<file path="src/rtl/usb_rx_ctrl.sv">
// usb_rx_ctrl: USB receive sequencer (SYNC detect, NRZI decode, destuff, byte assembly, EOP and error reporting) on i_clk_4x/i_rst_n, line i_dp/i_dn qualified by i_sample_en, outputs o_rx_active/o_data/o_valid/o_eop/o_err
module usb_rx_ctrl #(
  parameter int MIN_SYNC_ZEROS = 5,
  parameter int IDLE_J_BITS = 7
) (
  input  logic       i_clk_4x,
  input  logic       i_rst_n,
  input  logic       i_sample_en,
  input  logic       i_dp,
  input  logic       i_dn,
  output logic       o_rx_active,
  output logic [7:0] o_data,
  output logic       o_valid,
  output logic       o_eop,
  output logic       o_err
);
  localparam logic [2:0] s_idle = 3'd0;
  localparam logic [2:0] s_sync = 3'd1;
  localparam logic [2:0] s_data = 3'd2;
  localparam logic [2:0] s_eop1 = 3'd3;
  localparam logic [2:0] s_eop2 = 3'd4;
  localparam logic [2:0] s_abort = 3'd5;
  localparam logic [3:0] min_z = 4'(MIN_SYNC_ZEROS);
  localparam logic [3:0] j_last = 4'(IDLE_J_BITS - 1);
  logic [2:0] state;
  logic       prev_j;
  logic [3:0] zcnt;
  logic [2:0] bcnt;
  logic [2:0] ones;
  logic [7:0] shift;
  logic [3:0] jcnt;
  logic       j, k, se0, se1, jk, dbit, err;
  assign j = i_dp & ~i_dn;
  assign k = ~i_dp & i_dn;
  assign se0 = ~i_dp & ~i_dn;
  assign se1 = i_dp & i_dn;
  assign jk = j | k;
  assign dbit = j == prev_j;
  assign err = i_sample_en & (state == s_sync & se1
             | state == s_data & (se1 | se0 & bcnt != 3'd0 | jk & ones == 3'd6 & dbit)
             | state == s_eop1 & ~se0
             | state == s_eop2 & ~j);
  always_ff @(posedge i_clk_4x or negedge i_rst_n) begin
    if (!i_rst_n) begin
      state <= s_idle;
      prev_j <= 1'b1;
      zcnt <= '0;
      bcnt <= '0;
      ones <= '0;
      shift <= '0;
      jcnt <= '0;
      o_rx_active <= 1'b0;
      o_data <= '0;
      o_valid <= 1'b0;
      o_eop <= 1'b0;
      o_err <= 1'b0;
    end else begin
      o_valid <= 1'b0;
      o_eop <= 1'b0;
      o_err <= 1'b0;
      if (i_sample_en) begin
        if (jk) prev_j <= j;
        if (err) begin
          state <= s_abort;
          jcnt <= '0;
          o_err <= 1'b1;
          o_rx_active <= 1'b0;
        end else begin
          case (state)
            s_idle: if (k) begin
              state <= s_sync;
              zcnt <= 4'd1;
            end
            s_sync: if (se0) state <= s_idle;
            else if (!dbit) zcnt <= zcnt == 4'd15 ? zcnt : zcnt + 4'd1;
            else if (zcnt >= min_z) begin
              state <= s_data;
              bcnt <= '0;
              ones <= 3'd1;
              o_rx_active <= 1'b1;
            end else state <= s_idle;
            s_data: if (se0) state <= s_eop1;
            else if (ones == 3'd6) ones <= '0;
            else begin
              shift <= {dbit, shift[7:1]};
              bcnt <= bcnt + 3'd1;
              ones <= dbit ? ones + 3'd1 : 3'd0;
              if (bcnt == 3'd7) begin
                o_data <= {dbit, shift[7:1]};
                o_valid <= 1'b1;
              end
            end
            s_eop1: state <= s_eop2;
            s_eop2: begin
              state <= s_idle;
              o_eop <= 1'b1;
              o_rx_active <= 1'b0;
            end
            s_abort: begin
              jcnt <= j ? jcnt + 4'd1 : 4'd0;
              if (j && jcnt == j_last) state <= s_idle;
            end
            default: state <= s_idle;
          endcase
        end
      end
    end
  end
endmodule

</file>
<file path="config.mk">
export PLATFORM = ihp-sg13g2
export DESIGN_NAME = usb_rx_ctrl
export DESIGN_NICKNAME = d
export VERILOG_FILES = /design/src/rtl/usb_rx_ctrl.sv
export SDC_FILE = /design/constraint.sdc
export NUM_CORES = 1
export LEC_CHECK = 0
export BUFFER_PORTS_ARGS = -buffer_cell sg13g2_buf_2
export CAP_MARGIN = 20
export CORE_MARGIN = 25
export CORE_UTILIZATION = 59
export CTS_CLUSTER_DIAMETER = 200
export DETAILED_ROUTE_END_ITERATION = 8
export PLACE_DENSITY_LB_ADDON = 0.1
export SLEW_MARGIN = 20
export SYNTH_ARGS = -nofsm -noshare
export SYNTH_HDL_FRONTEND = slang
export SYNTH_SLANG_ARGS = --single-unit
</file>
<file path="constraint.sdc">
create_clock -name i_clk_4x -period 1.4 [get_ports i_clk_4x]
set_input_delay 0.28 -clock i_clk_4x [delete_from_list [all_inputs] [get_ports i_clk_4x]]
set_output_delay 0.28 -clock i_clk_4x [all_outputs]
set_load 0.02 [all_outputs]
</file>
==> impl_metrics.env, run 1 <==
export IMPL_holdBufCountCts=0
export IMPL_grt_use_metal4=0
export IMPL_period_share=0.958
export IMPL_route_vias_total=1636
export IMPL_crit_path_start_kind="register"
export IMPL_p_leak_uw=0.135
export IMPL_final_area_um2=4090
export IMPL_hpwl_mm=4.70
export IMPL_grt_total_usage=0.0526
export IMPL_rows=20
export IMPL_grt_busiest_layer="Metal2"
export IMPL_grt_pass1_vias=1631
export IMPL_worstSetupPathType="reg -> reg"
export IMPL_antenna_cells=0
export IMPL_yosys_top_cells_area="dfrbpq_1 49%, mux2_1 8.9%, o21ai_1 6.6%, nand2_1 4.5%, nor2_1 3.1%"
export IMPL_routed_wl_metal3_mm=2.50
export IMPL_total_power_uw=3350
export IMPL_cts_sinks=37
export IMPL_maxCapViolations=0
export IMPL_layout_drive_gt1_share=0.137
export IMPL_grt_ovfl_total=0
export IMPL_ctsLongestPathBuffers=2
export IMPL_skew_ns=0.00873
export IMPL_io_buffer_count=16
export IMPL_dieHeight_um=129
export IMPL_syn_num_nets=230
export IMPL_slew_violations=0
export IMPL_fill_cells=292
export IMPL_core_area_um2=5910
export IMPL_yosysTopAreaCell="dfrbpq_1"
export IMPL_cts_made_buffers=9
export IMPL_final_nets=275
export IMPL_synth_top_cell_area_share=0.492
export IMPL_outcome="completed"
export IMPL_worstPathRequired_ns=1.50
export IMPL_dieArea_um2=16700
export IMPL_fmaxAchievable_mhz=745
export IMPL_cp_slowest_stage_delay_ns=0.26
export IMPL_syn_inst=225
export IMPL_io_pins=17
export IMPL_synthFlopType="dfrbpq_1"
export IMPL_syn_to_final_growth_pct=11.0
export IMPL_worst_path_max_fanout=8
export IMPL_htree_levels=3
export IMPL_syn_avg_cell_area_um2=16.4
export IMPL_crit_slowest_cell="dfrbpq_1"
export IMPL_taps=0
export IMPL_worst_ir_drop_vdd_uv=4130
export IMPL_place_area_um2=3920
export IMPL_crit_top_cell="and2_1"
export IMPL_via_per_inst=6.04
export IMPL_wl_metal2_mm=3.31
export IMPL_fin_setup_tns_ns=0
export IMPL_period_needed_ns=1.34
export IMPL_routabilityCongestion=0.468
export IMPL_antenna_found_initial=0
export IMPL_worst_slew_pin_slew_ns=0.241
export IMPL_initial_utilization=0.623
export IMPL_power_density_nw_per_um2=818
export IMPL_finalHoldViolations=0
export IMPL_critPathArrivalTime_ns=1.44
export IMPL_wl_per_cell_um=22.2
export IMPL_setup_viol_count_final=0
export IMPL_grt_pass1_wl_mm=9.73
export IMPL_insertion_delay_ns=0.22
export IMPL_hold_path_class="in -> reg"
export IMPL_antenna_left=0
export IMPL_totalWireLength_mm=6.01
export IMPL_cts_root_buf="buf_4"
export IMPL_drc=0
export IMPL_wl_metal4_um=201
export IMPL_synth_cell_types=30
export IMPL_dieWidth_um=129
export IMPL_clk_pin_slew_ns=0.05
export IMPL_first_pass_iters=4
export IMPL_metal3_usage=0.0768
export IMPL_cp_top_family="simple AND/OR/NAND/NOR gates"
export IMPL_seq_area_frac_synth=0.492
export IMPL_cp_num_buf_inv=1
export IMPL_yosys_warnings=1
export IMPL_drv_fanout=0
export IMPL_maxSlewHeadroom=0.904
export IMPL_worst_hold_slack_ns=0.271
export IMPL_tritoncts="done"
export IMPL_drt_iter0_markers=114
export IMPL_crit_chain="or2_1 -> nor3_2 -> a221oi_1 -> and2_1 -> and2_1 -> buf_2 -> a21oi_1"
export IMPL_grt_max_degree=9
export IMPL_metal2_usage=0.141
export IMPL_ys_ff_latch=37
export IMPL_cp_end_kind="register"
export IMPL_synthesis_area_um2=3690
==> Yosys cell counts, drive strengths merged (4+ instances only) <==
cell,number
o21ai,27
inv,19
mux2,18
a22oi,5
nor3,11
nor2,17
dfrbpq,37
nand2,23
nand2b,6
and2,4
buf,12
nor2b,6
a21oi,12
nand3,6
==> cells by family after synthesis <==
| kind of cell | after synthesis | synth area share |
|---|---|---|
| AOI/OAI and AO/OA | 49 | 0.129 |
| xor gates and xnor gates | 3 | 0.0118 |
| buffers and inverters | 31 | 0.0733 |
| and+or+nand+nor | 87 | 0.206 |
| muxes | 18 | 0.0886 |
| DFF | 37 | 0.492 |
==> per-layer routing <==
metal   vias up  part of all wire
Metal5        -                 0
Metal4        0             0.033
Metal3       44              0.42
Metal2      706              0.55
Metal1      886                 -
==> area by class of cell <==
class,instances,area (µm²),share of cell area
clock buffer,9,131,0.0319
clock inverter,3,16.3,0.00399
inverter,19,103,0.0253
multi-input combinational,157,1610,0.394
sequential,37,1810,0.443
timing repair buffer,46,417,0.102
==> final timing paths <==
path | cells past startpoint | start | to | slack [ns]
min in group asynchronous | 1 | i_rst_n | shift[3]$_DFFE_PN0P_ | 0.30
worst max-delay path | 7 | state[2]$_DFFE_PN0P_ | bcnt[0]$_DFFE_PN0P_ | 0.06
worst min register to register | 2 | o_data[7]$_DFFE_PN0P_ | o_data[7]$_DFFE_PN0P_ | 0.28
worst min-delay path | 2 | i_dp | prev_j$_DFFE_PN1P_ | 0.27
worst max register to register | 7 | state[2]$_DFFE_PN0P_ | bcnt[0]$_DFFE_PN0P_ | 0.06
max in group asynchronous | 2 | i_rst_n | o_data[2]$_DFFE_PN0P_ | 0.81
==> per-stage QoR <==
| stage | setup WS, ns | std cells | util |
|---|---|---|---|
| floorplan | 0.102 | 225 | - |
| global placement | 0.0261 | 258 | 0.663 |
| detailed placement | -0.0451 | 258 | 0.663 |
| CTS | 0.0574 | 270 | 0.688 |
| global route | -0.0235 | 271 | 0.692 |
| finish | 0.0584 | 271 | 0.692 |
==> worst reg2reg max path: cells and delay by family (launching register included) <==
kind	cells	stage delay [ns]
AND/OR/NAND/NOR	4	0.56
AO/OA/AOI/OAI	2	0.28
flip-flops	1	0.26
buffers and inverters	1	0.10
==> where the power goes <==
group / total (µW) / switching, µW / internal (µW)
clock: 487 / 245 / 242
sequential: 1980 / 178 / 1810
combinational: 878 / 488 / 391
total: 3350 / 911 / 2440
==> placed cells by master (no fill, tap or decap), types with 4 or more instances in the layout <==
cell and n:
nand3_1 6, buf_4 11, dfrbpq_1 37, nor2_1 16, a22oi_1 5, o21ai_1 27
buf_1 22, a21oi_1 12, nand2b_1 6, nor3_1 10, and2_1 4, mux2_1 18
nand2_1 23, inv_1 22, nor2b_1 5, buf_2 20
==> sequential cells by signal (all words and copies together) (netlist names) <==
signal       count
zcnt             4
state            3
o_data           8
bcnt             3
o_rx_active      1
o_valid          1
prev_j           1
shift            7
o_err            1
jcnt             4
ones             3
o_eop            1
==> what timing repair did <==
item	in CTS	in global routing
endpoints found under the setup margin	0	20
gates resized for setup	0	3
setup buffers	0	1
Note: power is estimated with default switching activity, not from simulation.
==> inputs of run 2 (changes only) <==
Settings changed: REMOVE_ABC_BUFFERS from default to 1.
==> run 2 against run 1 <==
Largest cell class unchanged. Flip-flop and latch count is the same. Register-to-register slack better by 0.03 ns. Via count grew 7.0%.
==> impl_metrics.env, run 2 (synthesis results as in run 1) <==
export IMPL_outcome="completed"
export IMPL_grt_max_degree=9
export IMPL_finalHoldViolations=0
export IMPL_final_area_um2=4150
export IMPL_dieArea_um2=16700
export IMPL_via_per_inst=6.34
export IMPL_grt_ovfl_total=0
export IMPL_period_needed_ns=1.31
export IMPL_antenna_cells=0
export IMPL_worstPathRequired_ns=1.51
export IMPL_grt_pass1_wl_mm=10.4
export IMPL_maxCapViolations=0
export IMPL_routed_wl_metal3_mm=2.59
export IMPL_p_leak_uw=0.131
export IMPL_routabilityCongestion=0.505
export IMPL_wl_per_cell_um=22.5
export IMPL_worstSetupPathType="reg -> reg"
export IMPL_fmaxAchievable_mhz=763
export IMPL_dieHeight_um=129
export IMPL_drv_fanout=0
export IMPL_preCtsSetupSlack_ns=-0.0873
export IMPL_cts_root_buf="buf_4"
export IMPL_mostFrequentLayoutCells="36 x dfrbpq_1, 28 x buf_1, 27 x o21ai_1"
export IMPL_slew_violations=0
export IMPL_rsz0062_at_grt="false"
export IMPL_reg_top3="o_data (8), shift (7)"
export IMPL_worst_slack_ns=0.0888
export IMPL_hold_path_class="in -> reg"
export IMPL_core_area_um2=5910
export IMPL_power_density_nw_per_um2=817
export IMPL_critPathArrivalTime_ns=1.42
export IMPL_syn_to_final_growth_pct=12.6
export IMPL_r2r_setup_slack_ns=0.09
export IMPL_worst_slew_pin_slew_ns=0.238
export IMPL_cts_sinks=37
export IMPL_grt_total_usage=0.0561
export IMPL_io_buffer_count=16
export IMPL_hpwl_mm=5.00
export IMPL_initial_utilization=0.623
export IMPL_cts_setup_buffers=0
export IMPL_drt_iter0_markers=109
export IMPL_drc=0
export IMPL_skew_ns=0.00629
export IMPL_ff2ff_path_depth=6
export IMPL_grt_pass1_vias=1741
export IMPL_rows=20
export IMPL_place_area_um2=3980
export IMPL_taps=0
export IMPL_antenna_found_initial=0
export IMPL_io_pins=17
export IMPL_total_power_uw=3390
export IMPL_holdPathStages=2
export IMPL_largest_reg_flops=8
export IMPL_fin_setup_tns_ns=0
export IMPL_cts_made_buffers=9
export IMPL_final_common_cell="dfrbpq_1"
export IMPL_largest_register="o_data"
export IMPL_fill_cells=289
export IMPL_tritoncts="done"
export IMPL_worst_path_max_fanout=7
export IMPL_crit_path_start_kind="register"
export IMPL_final_nets=280
export IMPL_wl_metal2_mm=3.37
export IMPL_layout_drive_gt1_share=0.149
export IMPL_insertion_delay_ns=0.22
export IMPL_antenna_left=0
export IMPL_worst_ir_drop_vdd_uv=3980
export IMPL_ctsLongestPathBuffers=2
export IMPL_cp_end_kind="register"
export IMPL_period_share=0.937
export IMPL_holdBufCountCts=0
export IMPL_htree_levels=3
export IMPL_totalWireLength_mm=6.22
export IMPL_first_pass_iters=4
export IMPL_route_vias_total=1750
export IMPL_setup_viol_count_final=0
export IMPL_clk_pin_slew_ns=0.04
export IMPL_wl_metal4_um=256
export IMPL_maxSlewHeadroom=0.905
export IMPL_dieWidth_um=129
-- run 2: worst paths after layout --
kind / start / end
max reg2reg: state[0]$_DFFE_PN0P_ / zcnt[3]$_DFFE_PN0P_
min in group asynchronous: i_rst_n / jcnt[0]$_DFFE_PN0P_
max: state[0]$_DFFE_PN0P_ / zcnt[3]$_DFFE_PN0P_
min reg2reg: o_data[7]$_DFFE_PN0P_ / o_data[7]$_DFFE_PN0P_
min: i_dp / prev_j$_DFFE_PN1P_
max in group asynchronous: i_rst_n / ones[2]$_DFFE_PN0P_
-- run 2: area by class of cell --
class,count,area [µm²],share of cell area
Sequential cell,37,1810,0.437
Multi-Input combinational cell,157,1630,0.392
Timing Repair Buffer,51,461,0.111
Clock buffer,9,131,0.0315
Inverter,19,103,0.0249
Clock inverter,3,16.3,0.00393
-- run 2: per-stage QoR --
| step | hold slack (ns) | utilization | instances |
|---|---|---|---|
| 2_1_floorplan | 0.291 | - | 213 |
| 3_3_place_gp | 0.276 | 0.673 | 264 |
| 3_5_place_dp | 0.276 | 0.673 | 264 |
| 4_1_cts | 0.264 | 0.698 | 276 |
| 5_1_grt | 0.261 | 0.702 | 276 |
| 6_report | 0.270 | 0.702 | 276 |
-- run 2: worst max-delay path: stages, from the launching register on --
cell and delay [ns]:
dfrbpq_1 0.25, or2_2 0.16, nor3_2 0.06, a221oi_1 0.21, and4_2 0.30, a21oi_1 0.09
a21o_1 0.12
-- run 2: repair_timing --
item / in CTS / in global routing
resized for setup: 0 / 7
endpoints found under the setup margin: 0 / 17
endpoints found under the hold margin: 0 / 0
-- run 2: where the power goes --
group | switching (µW) | internal [µW] | total [µW]
Combinational | 500 | 420 | 920
Clock | 235 | 242 | 476
Sequential | 187 | 1810 | 2000
-- run 2: layer usage --
layer,share of wire,GRT usage
Metal2,0.54,0.151
Metal3,0.42,0.0814
Metal5,0,0
Metal4,0.041,0
